Note: the PDK is modified. The flow below ran on ASAP7 with modified .lib files, in which the cells' delays, pin capacitances and power were randomly rescaled. The results are therefore not those of the original ASAP7. The other PDK files (.lef, .gds, wire RC) are unchanged.

==> config.mk <==
export PLATFORM = asap7
export DESIGN_NAME = uart_tx_queue
export DESIGN_NICKNAME = d
export VERILOG_FILES = /design/src/rtl/uart_pkg.sv /design/src/rtl/sync_fifo.sv /design/src/rtl/uart_tx_queue.sv
export SDC_FILE = /design/constraint.sdc
export NUM_CORES = 1
export LEC_CHECK = 0
export BC_NLDM_LIB_FILES = /design/modified/asap7sc7p5t_AO_RVT_FF_nldm_211120.lib /design/modified/asap7sc7p5t_INVBUF_RVT_FF_nldm_220122.lib /design/modified/asap7sc7p5t_OA_RVT_FF_nldm_211120.lib /design/modified/asap7sc7p5t_SIMPLE_RVT_FF_nldm_211120.lib /design/modified/asap7sc7p5t_SEQ_RVT_FF_nldm_220123.lib
export BUFFER_PORTS_ARGS = -buffer_cell BUFx2_ASAP7_75t_R
export CORE_MARGIN = 1
export CORE_UTILIZATION = 30
export CORNER = BC
export DETAILED_ROUTE_END_ITERATION = 8
export PLACE_DENSITY_LB_ADDON = 0.1
export RECOVER_POWER = 50
export SYNTH_ARGS = -nofsm -noshare
export SYNTH_HDL_FRONTEND = slang
export SYNTH_SLANG_ARGS = --single-unit
==> constraint.sdc <==
# times in ps, capacitances in fF
create_clock -name clk -period 440 [get_ports clk]
set_input_delay 66 -clock clk [delete_from_list [all_inputs] [get_ports clk]]
set_output_delay 66 -clock clk [all_outputs]
set_load 1 [all_outputs]
==> src/rtl/uart_pkg.sv <==
// Shared types and defaults for the UART transmit queue.
//   txq_state_t : handshake FSM states of uart_tx_queue
//   TXQ_DEPTH   : default FIFO depth
//   TXQ_W       : default byte width (matches the serializer)
package uart_pkg;

  typedef enum logic [2:0] {
    SYNC,
    IDLE,
    ISSUE,
    WBUSY,
    WDONE
  } txq_state_t;

  localparam int TXQ_DEPTH = 16;
  localparam int TXQ_W     = 8;

endpackage

==> src/rtl/sync_fifo.sv <==
// Single-clock FIFO with occupancy count and sticky overflow flag.
// Ports:
//   clk, rst_n        clock, asynchronous active-low reset
//   wr_en, wr_data    write strobe and data (dropped when full)
//   rd_en, rd_data    pop strobe; rd_data is a combinational view of the head
//   full, empty       count==DEPTH / count==0
//   count             entries held
//   overflow          sticky: write attempted while full
module sync_fifo #(
  parameter int DEPTH = 16,
  parameter int W     = 8
) (
  input  logic                     clk,
  input  logic                     rst_n,
  input  logic                     wr_en,
  input  logic [W-1:0]             wr_data,
  input  logic                     rd_en,
  output logic [W-1:0]             rd_data,
  output logic                     full,
  output logic                     empty,
  output logic [$clog2(DEPTH):0]   count,
  output logic                     overflow
);

  localparam int AW = $clog2(DEPTH);
  localparam int CW = AW + 1;
  localparam logic [CW-1:0] FULL_COUNT = CW'(DEPTH);

  logic [W-1:0]  mem [DEPTH];
  logic [AW-1:0] wr_ptr;
  logic [AW-1:0] rd_ptr;
  logic          push;
  logic          pop;

  // full is the pre-edge value, so a pop on the same edge never makes room
  // for a write that arrives while full.
  assign push    = wr_en & ~full;
  assign pop     = rd_en & ~empty;
  assign full    = (count == FULL_COUNT);
  assign empty   = (count == '0);
  assign rd_data = mem[rd_ptr];

  // NOTE: the storage array has no reset; only pointers and count define
  // which entries are valid, and leaving it unreset lets it map to RAM.
  always_ff @(posedge clk) begin
    if (push) mem[wr_ptr] <= wr_data;
  end

  // NOTE: sequential state uses non-blocking assignments so every register
  // samples pre-edge values regardless of statement order.
  always_ff @(posedge clk or negedge rst_n) begin
    if (!rst_n) begin
      wr_ptr   <= '0;
      rd_ptr   <= '0;
      count    <= '0;
      overflow <= 1'b0;
    end else begin
      if (push) wr_ptr <= wr_ptr + AW'(1);
      if (pop)  rd_ptr <= rd_ptr + AW'(1);
      if (wr_en && full) overflow <= 1'b1;
      unique case ({push, pop})
        2'b10:   count <= count + CW'(1);
        2'b01:   count <= count - CW'(1);
        default: count <= count;
      endcase
    end
  end

endmodule

==> src/rtl/uart_tx_queue.sv <==
// Byte queue and handshake controller feeding the UART transmit serializer.
// Core writes are buffered; bytes are issued one at a time with a one-cycle
// ready pulse, then the block waits for the serializer's done to fall and
// rise again before the next issue.
// Ports:
//   clk, rst_n         clock, asynchronous active-low reset
//   wr_en, wr_data     core write strobe and byte
//   full, empty, count queue status (count excludes the byte in flight)
//   overflow           sticky: write seen while full
//   busy               queue non-empty or handshake in progress
//   as                 byte to serializer, held until the next issue
//   ready              one-cycle start pulse to serializer
//   done               serializer idle flag (1 = idle)
module uart_tx_queue
  import uart_pkg::*;
#(
  parameter int DEPTH = TXQ_DEPTH,
  parameter int W     = TXQ_W
) (
  input  logic                   clk,
  input  logic                   rst_n,
  input  logic                   wr_en,
  input  logic [W-1:0]           wr_data,
  output logic                   full,
  output logic                   empty,
  output logic [$clog2(DEPTH):0] count,
  output logic                   overflow,
  output logic                   busy,
  output logic [W-1:0]           as,
  output logic                   ready,
  input  logic                   done
);

  txq_state_t   state;
  logic         rd_en;
  logic [W-1:0] rd_data;

  // Pop exactly on the edge that issues the head byte.
  assign rd_en = (state == IDLE) && !empty;
  assign busy  = !empty || (state != IDLE);

  sync_fifo #(
    .DEPTH (DEPTH),
    .W     (W)
  ) u_fifo (
    .clk      (clk),
    .rst_n    (rst_n),
    .wr_en    (wr_en),
    .wr_data  (wr_data),
    .rd_en    (rd_en),
    .rd_data  (rd_data),
    .full     (full),
    .empty    (empty),
    .count    (count),
    .overflow (overflow)
  );

  // The serializer is not reset with us, so after reset we sit in SYNC until
  // it reports idle; a frame in progress is never restarted.
  always_ff @(posedge clk or negedge rst_n) begin
    if (!rst_n) begin
      state <= SYNC;
      as    <= '0;
      ready <= 1'b0;
    end else begin
      unique case (state)
        SYNC: begin
          ready <= 1'b0;
          if (done) state <= IDLE;
        end
        IDLE: begin
          if (!empty) begin
            as    <= rd_data;
            ready <= 1'b1;
            state <= ISSUE;
          end
        end
        ISSUE: begin
          ready <= 1'b0;
          state <= WBUSY;
        end
        WBUSY: begin
          if (!done) state <= WDONE;
        end
        WDONE: begin
          if (done) state <= IDLE;
        end
        default: begin
          ready <= 1'b0;
          state <= SYNC;
        end
      endcase
    end
  end

endmodule
==> asap7_excerpts/config.mk <==
# From asap7/config.mk (excerpt)
# The design's config.mk overrides what is set with ?=.
export DONT_USE_CELLS          = *x1p*_ASAP7* *xp*_ASAP7*
export DONT_USE_CELLS          += SDF* ICG*
export PLACE_DENSITY ?= 0.60
export MIN_ROUTING_LAYER       ?= M2
export MIN_CLK_ROUTING_LAYER   ?= M4
export MAX_ROUTING_LAYER       ?= M7
==> asap7_excerpts/tech.lef <==
# From asap7/lef/asap7_tech_1x_201209.lef (excerpt)
LAYER M1
  TYPE ROUTING ;
  DIRECTION VERTICAL ;
  PITCH 0.036 ;
  WIDTH 0.018 ;
END M1
LAYER M2
  TYPE ROUTING ;
  DIRECTION HORIZONTAL ;
  WIDTH 0.018 ;
  PITCH 0.045 0.036 ;
END M2
LAYER M3
  TYPE ROUTING ;
  DIRECTION VERTICAL ;
  PITCH 0.036 ;
  WIDTH 0.018 ;
END M3
LAYER M4
  TYPE ROUTING ;
  DIRECTION HORIZONTAL ;
  PITCH 0.048 ;
  WIDTH 0.024 ;
END M4
LAYER M5
  TYPE ROUTING ;
  DIRECTION VERTICAL ;
  PITCH 0.048 ;
  WIDTH 0.024 ;
END M5
LAYER M6
  TYPE ROUTING ;
  DIRECTION HORIZONTAL ;
  PITCH 0.064 ;
  WIDTH 0.032 ;
END M6
LAYER M7
  TYPE ROUTING ;
  DIRECTION VERTICAL ;
  PITCH 0.064 ;
  WIDTH 0.032 ;
  TYPE ROUTING ;
  DIRECTION VERTICAL ;
END M7
# From asap7/lef/asap7sc7p5t_28_R_1x_220121a.lef (excerpt)
SITE asap7sc7p5t
  CLASS CORE ;
  SIZE 0.054 BY 0.270 ;
END asap7sc7p5t
==> asap7_excerpts/setRC.tcl <==
# From asap7/setRC.tcl (excerpt)
# Resistance in kohm and capacitance in fF, per um of wire. Final timing uses extracted values instead.
set_layer_rc -layer M2 -resistance 4.62311E-02 -capacitance 1.84542E-01
set_layer_rc -layer M3 -resistance 3.63251E-02 -capacitance 1.53955E-01
set_layer_rc -layer M4 -resistance 2.03083E-02 -capacitance 1.89434E-01
set_layer_rc -layer M5 -resistance 1.93005E-02 -capacitance 1.71593E-01
set_layer_rc -layer M6 -resistance 1.18619E-02 -capacitance 1.76146E-01
set_layer_rc -layer M7 -resistance 1.25311E-02 -capacitance 1.47030E-01
set_wire_rc -signal -resistance 3.23151E-02 -capacitance 1.73323E-01
set_wire_rc -clock -resistance 5.13971E-02 -capacitance 1.44549E-01
==> asap7_excerpts/modified/cells.lib <==
/* Modified .lib (not the original ASAP7 values) */
/* Excerpt of the modified library that the flow read. It holds, for a selection of cell families,
   the type with the most instances after synthesis. Some cells of the worst setup path after
   synthesis are included. Delay tables are given for some arcs of that path, cut to the rows and
   columns near its slews and loads. Of an arc's conditions, only those that set its delay on the
   path are kept. The other tables are samples, cut to their first index points. All files have the
   units and conditions of the first. Other cells, attributes and tables are omitted. */
/* /design/modified/asap7sc7p5t_AO_RVT_FF_nldm_211120.lib (modified) */
library (asap7sc7p5t_AO_RVT_FF_nldm_211120) {
  delay_model : table_lookup;
  capacitive_load_unit (1,ff);
  leakage_power_unit : "1pW";
  time_unit : "1ps";
  voltage_unit : "1V";
  input_threshold_pct_fall : 50;
  input_threshold_pct_rise : 50;
  nom_voltage : 0.77;
  output_threshold_pct_fall : 50;
  output_threshold_pct_rise : 50;
  slew_lower_threshold_pct_fall : 10;
  slew_lower_threshold_pct_rise : 10;
  slew_upper_threshold_pct_fall : 90;
  slew_upper_threshold_pct_rise : 90;
  lu_table_template (delay_template_7x7_x1) {
    variable_1 : input_net_transition;
    variable_2 : total_output_net_capacitance;
  }
  power_lut_template (power_template_7x7_x1) {
    variable_1 : input_transition_time;
    variable_2 : total_output_net_capacitance;
  }
  cell (AO21x1_ASAP7_75t_R) {
    area : 0.08748;
    leakage_power () {
      value : 80.3748;
    }
    pin (Y) {
      direction : output;
      function : "(A1 * A2) + (B)";
      timing () {
        related_pin : "B";
        timing_sense : positive_unate;
        timing_type : combinational;
        when : "(!A1 * A2)";
        cell_rise (delay_template_7x7_x1) {
          index_1 ("5, 10");
          index_2 ("0.72, 1.44, 2.88");
          values ( \
            "6.51609, 7.86095, 10.3292", \
            "7.45403, 8.78119, 11.2572" \
          );
        }
      }
      internal_power () {
        related_pin : "B";
        when : "(!A1 * !A2)";
        rise_power (power_template_7x7_x1) {
          index_1 ("5, 10, 20");
          index_2 ("0.72, 1.44");
          values ( \
            "0.149476, 0.156508", \
            "0.142298, 0.148085", \
            "0.138096, 0.143341" \
          );
        }
      }
    }
    pin (A1) {
      direction : input;
      capacitance : 0.496006;
    }
    pin (A2) {
      direction : input;
      capacitance : 0.507338;
    }
    pin (B) {
      direction : input;
      capacitance : 0.50757;
    }
  }
}
/* /design/modified/asap7sc7p5t_INVBUF_RVT_FF_nldm_220122.lib (modified) */
library (asap7sc7p5t_INVBUF_RVT_FF_nldm_211120) {
  lu_table_template (delay_template_7x7_x1) {
    variable_1 : input_net_transition;
    variable_2 : total_output_net_capacitance;
  }
  cell (BUFx2_ASAP7_75t_R) {
    area : 0.0729;
    leakage_power () {
      value : 74.8016;
    }
    pin (Y) {
      direction : output;
      function : "A";
    }
    pin (A) {
      direction : input;
      capacitance : 0.519338;
    }
  }
  cell (BUFx6f_ASAP7_75t_R) {
    area : 0.1458;
    pin (Y) {
      direction : output;
      function : "A";
      timing () {
        related_pin : "A";
        timing_sense : positive_unate;
        timing_type : combinational;
        cell_fall (delay_template_7x7_x1) {
          index_1 ("5, 10, 20, 40");
          index_2 ("5.76, 11.52");
          values ( \
            "7.44408, 8.97887", \
            "8.3911, 9.9372", \
            "10.1274, 11.6452", \
            "12.6504, 14.2386" \
          );
        }
      }
    }
    pin (A) {
      direction : input;
      capacitance : 1.19984;
    }
  }
  cell (INVx1_ASAP7_75t_R) {
    area : 0.04374;
    leakage_power () {
      value : 40.7702;
    }
    pin (Y) {
      direction : output;
      function : "!A";
    }
    pin (A) {
      direction : input;
      capacitance : 0.608507;
    }
  }
  cell (INVx4_ASAP7_75t_R) {
    area : 0.08748;
    pin (Y) {
      direction : output;
      function : "!A";
      timing () {
        related_pin : "A";
        timing_sense : negative_unate;
        timing_type : combinational;
        cell_fall (delay_template_7x7_x1) {
          index_1 ("10, 20, 40");
          index_2 ("2.88, 5.76");
          values ( \
            "5.04917, 6.96925", \
            "6.34579, 8.8505", \
            "7.94008, 11.3237" \
          );
        }
      }
    }
    pin (A) {
      direction : input;
      capacitance : 2.30804;
    }
  }
}
/* /design/modified/asap7sc7p5t_OA_RVT_FF_nldm_211120.lib (modified) */
library (asap7sc7p5t_OA_RVT_FF_nldm_211120) {
  lu_table_template (delay_template_7x7_x1) {
    variable_1 : input_net_transition;
    variable_2 : total_output_net_capacitance;
  }
  cell (OA211x2_ASAP7_75t_R) {
    area : 0.11664;
    leakage_power () {
      value : 114.265;
    }
    pin (Y) {
      direction : output;
      function : "(A1 * B * C) + (A2 * B * C)";
      timing () {
        related_pin : "A1";
        timing_sense : positive_unate;
        timing_type : combinational;
        cell_rise (delay_template_7x7_x1) {
          index_1 ("5, 10, 20");
          index_2 ("1.44, 2.88");
          values ( \
            "19.9398, 22.9108", \
            "21.4021, 24.2745", \
            "24.2175, 27.1597" \
          );
        }
      }
    }
    pin (A1) {
      direction : input;
      capacitance : 0.481638;
    }
    pin (A2) {
      direction : input;
      capacitance : 0.507673;
    }
    pin (B) {
      direction : input;
      capacitance : 0.388945;
    }
    pin (C) {
      direction : input;
      capacitance : 0.398062;
    }
  }
}
/* /design/modified/asap7sc7p5t_SIMPLE_RVT_FF_nldm_211120.lib (modified) */
library (asap7sc7p5t_SIMPLE_RVT_FF_nldm_250407) {
  lu_table_template (delay_template_7x7) {
    variable_1 : input_net_transition;
    variable_2 : total_output_net_capacitance;
  }
  power_lut_template (power_template_7x7) {
    variable_1 : input_transition_time;
    variable_2 : total_output_net_capacitance;
  }
  cell (AND2x2_ASAP7_75t_R) {
    area : 0.08748;
    cell_leakage_power : 91.3895;
    leakage_power () {
      value : 91.3895;
    }
    pin (Y) {
      direction : output;
      function : "(A * B)";
    }
    pin (A) {
      direction : input;
      capacitance : 0.52594;
    }
    pin (B) {
      direction : input;
      capacitance : 0.53662;
    }
  }
  cell (AND3x1_ASAP7_75t_R) {
    area : 0.08748;
    pin (Y) {
      direction : output;
      function : "(A * B * C)";
      timing () {
        related_pin : "A";
        timing_sense : positive_unate;
        timing_type : combinational;
        cell_rise (delay_template_7x7) {
          index_1 ("5, 10");
          index_2 ("0.72, 1.44");
          values ( \
            "9.62064, 11.1842", \
            "10.3876, 11.9425" \
          );
        }
      }
    }
    pin (A) {
      direction : input;
      capacitance : 0.607589;
    }
    pin (B) {
      direction : input;
      capacitance : 0.569576;
    }
    pin (C) {
      direction : input;
      capacitance : 0.600238;
    }
  }
  cell (FAx1_ASAP7_75t_R) {
    area : 0.20412;
    cell_leakage_power : 130.887;
    leakage_power () {
      value : 130.887;
    }
    pin (CON) {
      direction : output;
      function : "(!A * !B) + (!A * !CI) + (!B * !CI)";
      timing () {
        related_pin : "CI";
        timing_sense : negative_unate;
        timing_type : combinational;
        when : "(A * !B)";
        cell_fall (delay_template_7x7) {
          index_1 ("5, 10, 20, 40");
          index_2 ("0.72, 1.44");
          values ( \
            "6.26384, 7.99676", \
            "7.09, 8.83642", \
            "8.74676, 10.5484", \
            "10.9764, 13.3513" \
          );
        }
      }
    }
    pin (SN) {
      direction : output;
      function : "(A * B * !CI) + (A * !B * CI) + (!A * B * CI) + (!A * !B * !CI)";
    }
    pin (A) {
      direction : input;
      capacitance : 2.34977;
    }
    pin (B) {
      direction : input;
      capacitance : 2.57828;
    }
    pin (CI) {
      direction : input;
      capacitance : 1.89898;
    }
  }
  cell (NAND2x1_ASAP7_75t_R) {
    area : 0.08748;
    cell_leakage_power : 64.9903;
    leakage_power () {
      value : 64.9903;
    }
    pin (Y) {
      direction : output;
      function : "(!A) + (!B)";
    }
    pin (A) {
      direction : input;
      capacitance : 1.08977;
    }
    pin (B) {
      direction : input;
      capacitance : 1.09136;
    }
  }
  cell (NAND2x2_ASAP7_75t_R) {
    area : 0.1458;
    pin (Y) {
      direction : output;
      function : "(!A) + (!B)";
      timing () {
        related_pin : "B";
        timing_sense : negative_unate;
        timing_type : combinational;
        cell_rise (delay_template_7x7) {
          index_1 ("5, 10");
          index_2 ("1.44, 2.88, 5.76, 11.52");
          values ( \
            "4.56664, 6.07859, 8.95183, 14.5208", \
            "5.70454, 7.23017, 10.1171, 15.7232" \
          );
        }
      }
    }
    pin (A) {
      direction : input;
      capacitance : 2.12008;
    }
    pin (B) {
      direction : input;
      capacitance : 2.24398;
    }
  }
  cell (NOR2x1_ASAP7_75t_R) {
    area : 0.08748;
    cell_leakage_power : 33.9459;
    leakage_power () {
      value : 33.9459;
    }
    pin (Y) {
      direction : output;
      function : "(!A * !B)";
      timing () {
        related_pin : "A";
        timing_sense : negative_unate;
        timing_type : combinational;
        cell_rise (delay_template_7x7) {
          index_1 ("5, 10");
          index_2 ("1.44, 2.88, 5.76");
          values ( \
            "6.05516, 8.63438, 13.7331", \
            "6.94802, 9.54015, 14.6552" \
          );
        }
      }
      internal_power () {
        related_pin : "B";
        rise_power (power_template_7x7) {
          index_1 ("5, 10, 20");
          index_2 ("0.72, 1.44");
          values ( \
            "0.611916, 0.626057", \
            "0.596193, 0.607921", \
            "0.593415, 0.599365" \
          );
        }
      }
    }
    pin (A) {
      direction : input;
      capacitance : 1.03497;
    }
    pin (B) {
      direction : input;
      capacitance : 1.04898;
    }
  }
  cell (OR2x2_ASAP7_75t_R) {
    area : 0.08748;
    cell_leakage_power : 75.8273;
    leakage_power () {
      value : 75.8273;
    }
    pin (Y) {
      direction : output;
      function : "(A) + (B)";
    }
    pin (A) {
      direction : input;
      capacitance : 0.528189;
    }
    pin (B) {
      direction : input;
      capacitance : 0.526279;
    }
  }
  cell (OR4x2_ASAP7_75t_R) {
    area : 0.11664;
    pin (Y) {
      direction : output;
      function : "(A) + (B) + (C) + (D)";
      timing () {
        related_pin : "D";
        timing_sense : positive_unate;
        timing_type : combinational;
        cell_fall (delay_template_7x7) {
          index_1 ("5, 10");
          index_2 ("1.44, 2.88, 5.76, 11.52");
          values ( \
            "21.8069, 24.0693, 27.688, 33.6133", \
            "22.3639, 24.6255, 28.2413, 34.1661" \
          );
        }
      }
    }
    pin (A) {
      direction : input;
      capacitance : 0.604397;
    }
    pin (B) {
      direction : input;
      capacitance : 0.564852;
    }
    pin (C) {
      direction : input;
      capacitance : 0.562748;
    }
    pin (D) {
      direction : input;
      capacitance : 0.579338;
    }
  }
  cell (TIEHIx1_ASAP7_75t_R) {
    area : 0.04374;
    cell_leakage_power : 0.838901;
    leakage_power () {
      value : 0.838901;
    }
    pin (H) {
      direction : output;
      function : "1";
    }
  }
  cell (XNOR2x2_ASAP7_75t_R) {
    area : 0.16038;
    cell_leakage_power : 231.548;
    leakage_power () {
      value : 231.548;
    }
    pin (Y) {
      direction : output;
      function : "(A * B) + (!A * !B)";
      timing () {
        related_pin : "B";
        timing_sense : non_unate;
        timing_type : combinational;
        cell_rise (delay_template_7x7) {
          index_1 ("5, 10");
          index_2 ("1.44, 2.88, 5.76");
          values ( \
            "13.3851, 14.8853, 17.5662", \
            "14.3537, 15.8493, 18.5335" \
          );
        }
      }
    }
    pin (A) {
      direction : input;
      capacitance : 1.09306;
    }
    pin (B) {
      direction : input;
      capacitance : 1.02448;
    }
  }
}
/* /design/modified/asap7sc7p5t_SEQ_RVT_FF_nldm_220123.lib (modified) */
library (asap7sc7p5t_SEQ_RVT_FF_nldm_220123) {
  lu_table_template (delay_template_7x7) {
    variable_1 : input_net_transition;
    variable_2 : total_output_net_capacitance;
  }
  power_lut_template (passive_power_template_7x1) {
    variable_1 : input_transition_time;
  }
  cell (DFFASRHQNx1_ASAP7_75t_R) {
    area : 0.37908;
    pin (QN) {
      direction : output;
      function : "IQN";
      timing () {
        related_pin : "CLK";
        timing_sense : non_unate;
        timing_type : rising_edge;
        cell_fall (delay_template_7x7) {
          index_1 ("5, 10");
          index_2 ("0.72, 1.44, 2.88");
          values ( \
            "37.2528, 41.2495, 47.6917", \
            "38.8157, 42.8175, 49.2604" \
          );
        }
      }
    }
    pin (CLK) {
      direction : input;
      capacitance : 0.472963;
    }
    pin (D) {
      direction : input;
      capacitance : 0.586023;
    }
    pin (RESETN) {
      direction : input;
      capacitance : 0.754734;
    }
    pin (SETN) {
      direction : input;
      capacitance : 1.09459;
    }
    ff (IQN,IQNN) {
      clear : "!SETN";
      clocked_on : "CLK";
      next_state : "!D";
      preset : "!RESETN";
    }
  }
  cell (DFFHQNx1_ASAP7_75t_R) {
    area : 0.2916;
    leakage_power () {
      value : 125.079;
    }
    pin (QN) {
      direction : output;
      function : "IQN";
    }
    pin (CLK) {
      direction : input;
      capacitance : 0.490689;
      internal_power () {
        when : "(!D * !QN)";
        fall_power (passive_power_template_7x1) {
          index_1 ("5, 10, 20");
          values ( \
            "0.649645, 0.644401, 0.639734" \
          );
        }
      }
    }
    pin (D) {
      direction : input;
      capacitance : 0.584069;
    }
    ff (IQN,IQNN) {
      clocked_on : "CLK";
      next_state : "!D";
    }
  }
}
The following results are with the modified .lib, not the original.
Cells and area after synthesis, for the excerpt's cell types
{ "synth_cell_usage": {"columns": ["lib_cell", "count", "total_area_um2"], "rows": [
  ["AO21x1", 190, 16.621],
  ["NOR2x1", 136, 11.897],
  ["DFFHQNx1", 128, 37.325],
  ["AND2x2", 64, 5.599],
  ["BUFx2", 60, 4.374],
  ["INVx1", 33, 1.443],
  ["DFFASRHQNx1", 26, 9.856],
  ["XNOR2x2", 9, 1.443],
  ["OA211x2", 9, 1.050],
  ["OR2x2", 9, 0.787],
  ["NAND2x1", 7, 0.612],
  ["AND3x1", 5, 0.437],
  ["FAx1", 2, 0.408],
  ["BUFx6f", 1, 0.146],
  ["NAND2x2", 1, 0.146],
  ["OR4x2", 1, 0.117],
  ["INVx4", 1, 0.087],
  ["TIEHIx1", 1, 0.044],
  ["types not in the excerpt (17)", 76, 9.594],
  ["total", 759, 101.987]
]} }

Cell delays on the worst setup path before layout
Ideal clock, no wire load.
{ "synth_path_start": {"path_kind": "reg2reg", "launch_clock_arrival_ps": 0.0} }
{ "synth_arcs": {"columns": ["lib_cell", "arc", "edge_in_out", "input_slew_ps", "output_load_fF", "cell_delay_ps", "out_arrival_ps"], "rows": [
  ["DFFASRHQNx1", "CLK to QN", "rise to fall", 0.0, 2.82, 45.8, 45.8],
  ["AND4x2", "C to Y", "fall to fall", 27.0, 4.03, 14.1, 59.9],
  ["NAND2x2", "B to Y", "fall to rise", 7.9, 3.88, 7.7, 67.7],
  ["INVx4", "A to Y", "rise to fall", 16.2, 2.14, 5.3, 73.0],
  ["OR4x2", "D to Y", "fall to fall", 5.9, 4.19, 25.8, 98.8],
  ["BUFx6f", "A to Y", "fall to fall", 13.4, 7.79, 9.5, 108.3],
  ["NOR2x1", "A to Y", "fall to rise", 5.7, 5.47, 13.4, 121.7],
  ["FAx1", "CI to CON", "rise to fall", 24.1, 1.20, 10.5, 132.1],
  ["INVx1", "A to Y", "fall to rise", 14.1, 2.38, 11.2, 143.3],
  ["FAx1", "CI to CON", "rise to fall", 15.5, 1.10, 8.9, 152.3],
  ["INVx1", "A to Y", "fall to rise", 13.4, 0.61, 6.2, 158.4],
  ["AND3x1", "A to Y", "rise to rise", 7.0, 0.50, 9.5, 167.9],
  ["AO21x1", "B to Y", "rise to rise", 4.7, 1.02, 7.0, 174.9],
  ["XNOR2x2", "B to Y", "rise to rise", 6.2, 0.59, 12.7, 187.7]
]} }
{ "synth_path_end": {"arrival_time_ps": 187.7, "required_time_ps": 425.2, "setup_slack_ps": 237.6} }

The following results are with the modified .lib, not the original.
==> impl_table.tex <==
\begin{tabular}{lr}
\hline
Metric & Value \\
\hline
\multicolumn{2}{l}{\textbf{Timing}} \\
RSZ-0062 raised after global routing & false \\
Number of hold violations in the final report & 0 \\
Measured slew at the worst slew-check pin & 118 ps \\
Setup Viol. Count Final & 0 \\
Final number of max-transition violations & 0 \\
Max Clock Freq & 3790 MHz \\
Post-Route Setup TNS & 0 ps \\
Post-layout minimum cycle time & 264 ps \\
Worst setup margin & 176 ps \\
Max-Slew Margin vs Limit & 63.3\% \\
Share of the clock period used by the worst path after layout & 60.0\% \\
Clock Skew & 3.02 ps \\
\multicolumn{2}{l}{\textbf{Clock tree}} \\
CTS tree & built \\
Number of gates resized after CTS & 0 \\
Number of buffers added to fix hold violations after cts & 0 \\
CTS buffer count & 17 \\
Clock edge transition at the registers on the reported setup and hold paths & 7 ps \\
Max clock buf depth & 2 \\
Total clock sinks & 154 \\
Clock insertion delay at the later pin of the skew report & 33 ps \\
Count of buffers added by post-CTS timing repair for setup & 0 \\
Clk root buf & BUFx4\_ASAP7\_75t\_R \\
Number of H-tree levels & 4 \\
\multicolumn{2}{l}{\textbf{Cells and area}} \\
Share of final-layout standard cells stronger than drive strength 1 & 21.3\% \\
Area growth syn-to-layout & 8.13\% \\
Fill count & 1510 \\
Ant diodes & 0 \\
Number of nets in the finished design & 786 \\
Final instance area & 110 µm² \\
\multicolumn{2}{l}{\textbf{Drt}} \\
Wirelength, routed & 2190 µm \\
Final routed DRC violation total & 0 \\
Via count normalized by instance count & 7.11 \\
Antenna Nets Post-Route & 0 \\
Total via count after detailed routing & 6535 \\
First-iteration detailed-routing DRC count & 132 \\
Length of the first detailed-routing pass in iterations & 4 \\
Wirelength per Cell & 2.39 µm \\
\multicolumn{2}{l}{\textbf{Setup path}} \\
Setup slack of the worst register-to-register path & 176 ps \\
Setup crit start kind & flip-flop \\
Origin of the worst setup path & u\_fifo.count[3] \\
RR Endpoint & u\_fifo.count[3] \\
Worst setup EP type & flip-flop \\
Arrival @ worst endpoint & 284 ps \\
Number of cells on the worst reg-to-reg path & 12 \\
Cells traversed along the worst timing path & AND4x1 > NAND2x1 > INVx4 > OR4x1 > NOR2x1 > FAx1 > INVx1 > FAx1 > INVx1 > AND3x1 > AO21x1 > XNOR2x2 \\
Worst R2R Start & u\_fifo.count[3] \\
Slowest Stage Delay on Critical Path & 49 ps \\
Slowest cell on crit path & OR4x1\_ASAP7\_75t\_R \\
Required time of the critical path & 460 ps \\
Maximum fanout count along the critical path & 26 \\
WS Path Type & flip-flop to flip-flop \\
\multicolumn{2}{l}{\textbf{Placed design}} \\
Cell area after placement & 105 µm² \\
Port Buffer Count & 29 \\
RePlAce Congestion & 0.539 \\
Pre-CTS setup slack & 193 ps \\
Post-DP HPWL & 1390 µm \\
\multicolumn{2}{l}{\textbf{Power}} \\
Leakage Power & 0.0550 µW \\
Proportion of power drawn by combinational gates & 42.1\% \\
Switching share of power & 29.6\% \\
Power per Cell Area & 28700 nW/µm² \\
Tot Pwr & 3170 µW \\
Clock network power share & 21.7\% \\
IR Drop Worst-Case VDD & 6.05 mV \\
Power share of the sequential group & 36.2\% \\
Cell Int Power & 2230 µW \\
Net switching power & 936 µW \\
\multicolumn{2}{l}{\textbf{GRT}} \\
Total global routing track utilization & 6.48\% \\
Via count of the first global-routing pass & 6017 \\
Total grt overflow & 0 \\
First-pass GRT wire length & 3310 µm \\
Pin count of the biggest net entering global routing & 68 \\
\multicolumn{2}{l}{\textbf{Die}} \\
Die Y-Extent & 20.4 µm \\
Standard-cell row count & 67 \\
Placeable core region & 332 µm² \\
Number of primary I/O pins & 30 \\
Total die area & 418 µm² \\
Die boundary width & 20.4 µm \\
Initial standard-cell utilization of the core & 30.7\% \\
\multicolumn{2}{l}{\textbf{Flow run}} \\
Max Cap Violations & 0 \\
\multicolumn{2}{l}{\textbf{Synthesis}} \\
Synth cell types & 35 \\
Leading post-synthesis cells by cell area & DFFHQNx1\_ASAP7\_75t\_R 37\%, AO21x1\_ASAP7\_75t\_R 16\%, NOR2x1\_ASAP7\_75t\_R 12\%, DFFASRHQNx1\_ASAP7\_75t\_R 9.7\%, AND2x2\_ASAP7\_75t\_R 5.5\% \\
Flip-flop and latch count after synthesis & 154 \\
Sequential fraction of the synthesis area & 46.3\% \\
Synth top area share & 36.6\% \\
Syn avg cell area & 0.134 µm² \\
Synth Instances & 759 \\
Count of yosys warnings during synthesis & 1 \\
Most area-hungry cell type in the Yosys netlist & DFFHQNx1\_ASAP7\_75t\_R \\
Post-Synthesis Cell Area & 102 µm² \\
\multicolumn{2}{l}{\textbf{Min path}} \\
Type of the most critical hold path & primary input to asynchronous set/reset pin \\
\multicolumn{2}{l}{\textbf{Run status}} \\
Result of the run & complete, no violations \\
\hline
\end{tabular}
-- cell usage after synthesis (all sizes together) --
master,number
DFFHQN,128
OR4,8
XNOR2,10
NOR2,136
AND5,9
OA222,4
AO22,6
INV,36
OR2,9
BUF,62
AO32,2
AO221,22
OA211,9
FA,2
OA21,5
AND3,5
AO21,190
TIEHI,1
DFFASRHQN,26
AND2,64
OR3,2
OAI21,1
OA33,1
AOI21,2
NAND2,8
NAND3,3
AND4,8
-- placed cells by master, fill, tap and decap left out, types with 8 or more instances in the layout --
cell type	n
AO21x1_ASAP7_75t_R	190
NOR2x1_ASAP7_75t_R	136
DFFHQNx1_ASAP7_75t_R	128
AND2x2_ASAP7_75t_R	64
INVx1_ASAP7_75t_R	33
BUFx2_ASAP7_75t_R	29
DFFASRHQNx1_ASAP7_75t_R	26
TIEHIx1_ASAP7_75t_R	26
AO221x1_ASAP7_75t_R	22
BUFx10_ASAP7_75t_R	16
AND5x1_ASAP7_75t_R	9
XNOR2x2_ASAP7_75t_R	9
OR2x2_ASAP7_75t_R	9
OA211x2_ASAP7_75t_R	9
AND4x1_ASAP7_75t_R	8
NAND2x1_ASAP7_75t_R	8
OR4x1_ASAP7_75t_R	8
-- power by group through the flow --
| stage | clock [µW] | sequential (µW) | combinational, µW |
|---|---|---|---|
| 6_report | 686 | 1150 | 1330 |
| 5_1_grt | 710 | 1160 | 1400 |
| 4_1_cts | 695 | 1150 | 1340 |
| 3_5_place_dp | 0 | 1150 | 1340 |
| 3_3_place_gp | 0 | 1160 | 1330 |
| 2_1_floorplan | 0 | 1100 | 1280 |
-- area by class of cell --
class                           instances  area [µm²]  area share [%]
Tap cell                              134        3.91            3.54
Inverter                               36        1.65            1.49
Timing Repair Buffer                   31        2.29            2.08
Clock buffer                           22        4.59            4.16
Clock inverter                         10        1.14            1.03
Multi-Input combinational cell        506        48.4            43.9
Tie cell                               26        1.14            1.03
Sequential cell                       154        47.2            42.8
-- cells by family (layout without fill, tap and decap cells) --
group / Yosys count / after routing / share of synthesized area, %
XOR/XNOR: 10 / 10 / 1.59
AND/OR/NAND/NOR: 252 / 252 / 22.4
buffers and inverters: 98 / 99 / 6.16
other: 1 / 26 / 0.0429
AO/OA/AOI/OAI: 242 / 242 / 23.1
adder cells (fa/ha/maj): 2 / 2 / 0.400
flip-flops: 154 / 154 / 46.3
-- flip-flops by register name (all words and copies together) (netlist names) --
signal / flops
u_fifo.wr_ptr: 4
u_fifo.rd_ptr: 4
as: 8
ready: 1
u_fifo.overflow: 1
u_fifo.mem: 128
state: 3
u_fifo.count: 5
-- through the flow --
stage	utilization (%)	hold slack [ps]	cells
after floorplan	-	36.7	784
after global placement	31.5	39.6	887
after detailed placement	31.5	39.7	887
after CTS	33.2	30.8	919
after global routing	33.2	27.4	919
final	33.2	28.2	919
-- per-layer routing --
metal | GRT usage (%) | up-vias | routed length, µm
M7 | 0 | - | 0
M6 | 0 | 0 | 0
M5 | 1.27 | 0 | 29
M2 | 15.3 | 3695 | 1010
M1 | - | 2572 | -
M4 | 1.70 | 25 | 104
M3 | 13.2 | 243 | 1050
-- critical path, delay by kind of cell, from the launching register on --
| family | cells | cell delay [ps] |
|---|---|---|
| AND/OR/NAND/NOR | 5 | 120 |
| flip-flops | 1 | 49 |
| adder cells (fa/ha/maj) | 2 | 27 |
| buffers and inverters | 3 | 26 |
| XOR/XNOR | 1 | 13 |
| AO/OA/AOI/OAI | 1 | 10 |
-- worst max-delay path by stage --
stage                           end  slack, ps
detailed placement            as[2]        193
finish              u_fifo.count[3]        176
global route        u_fifo.count[3]        165
CTS                           as[2]        192
global placement              as[2]        195
floorplan           u_fifo.count[3]        238
Power figures use the tool's default switching activity.
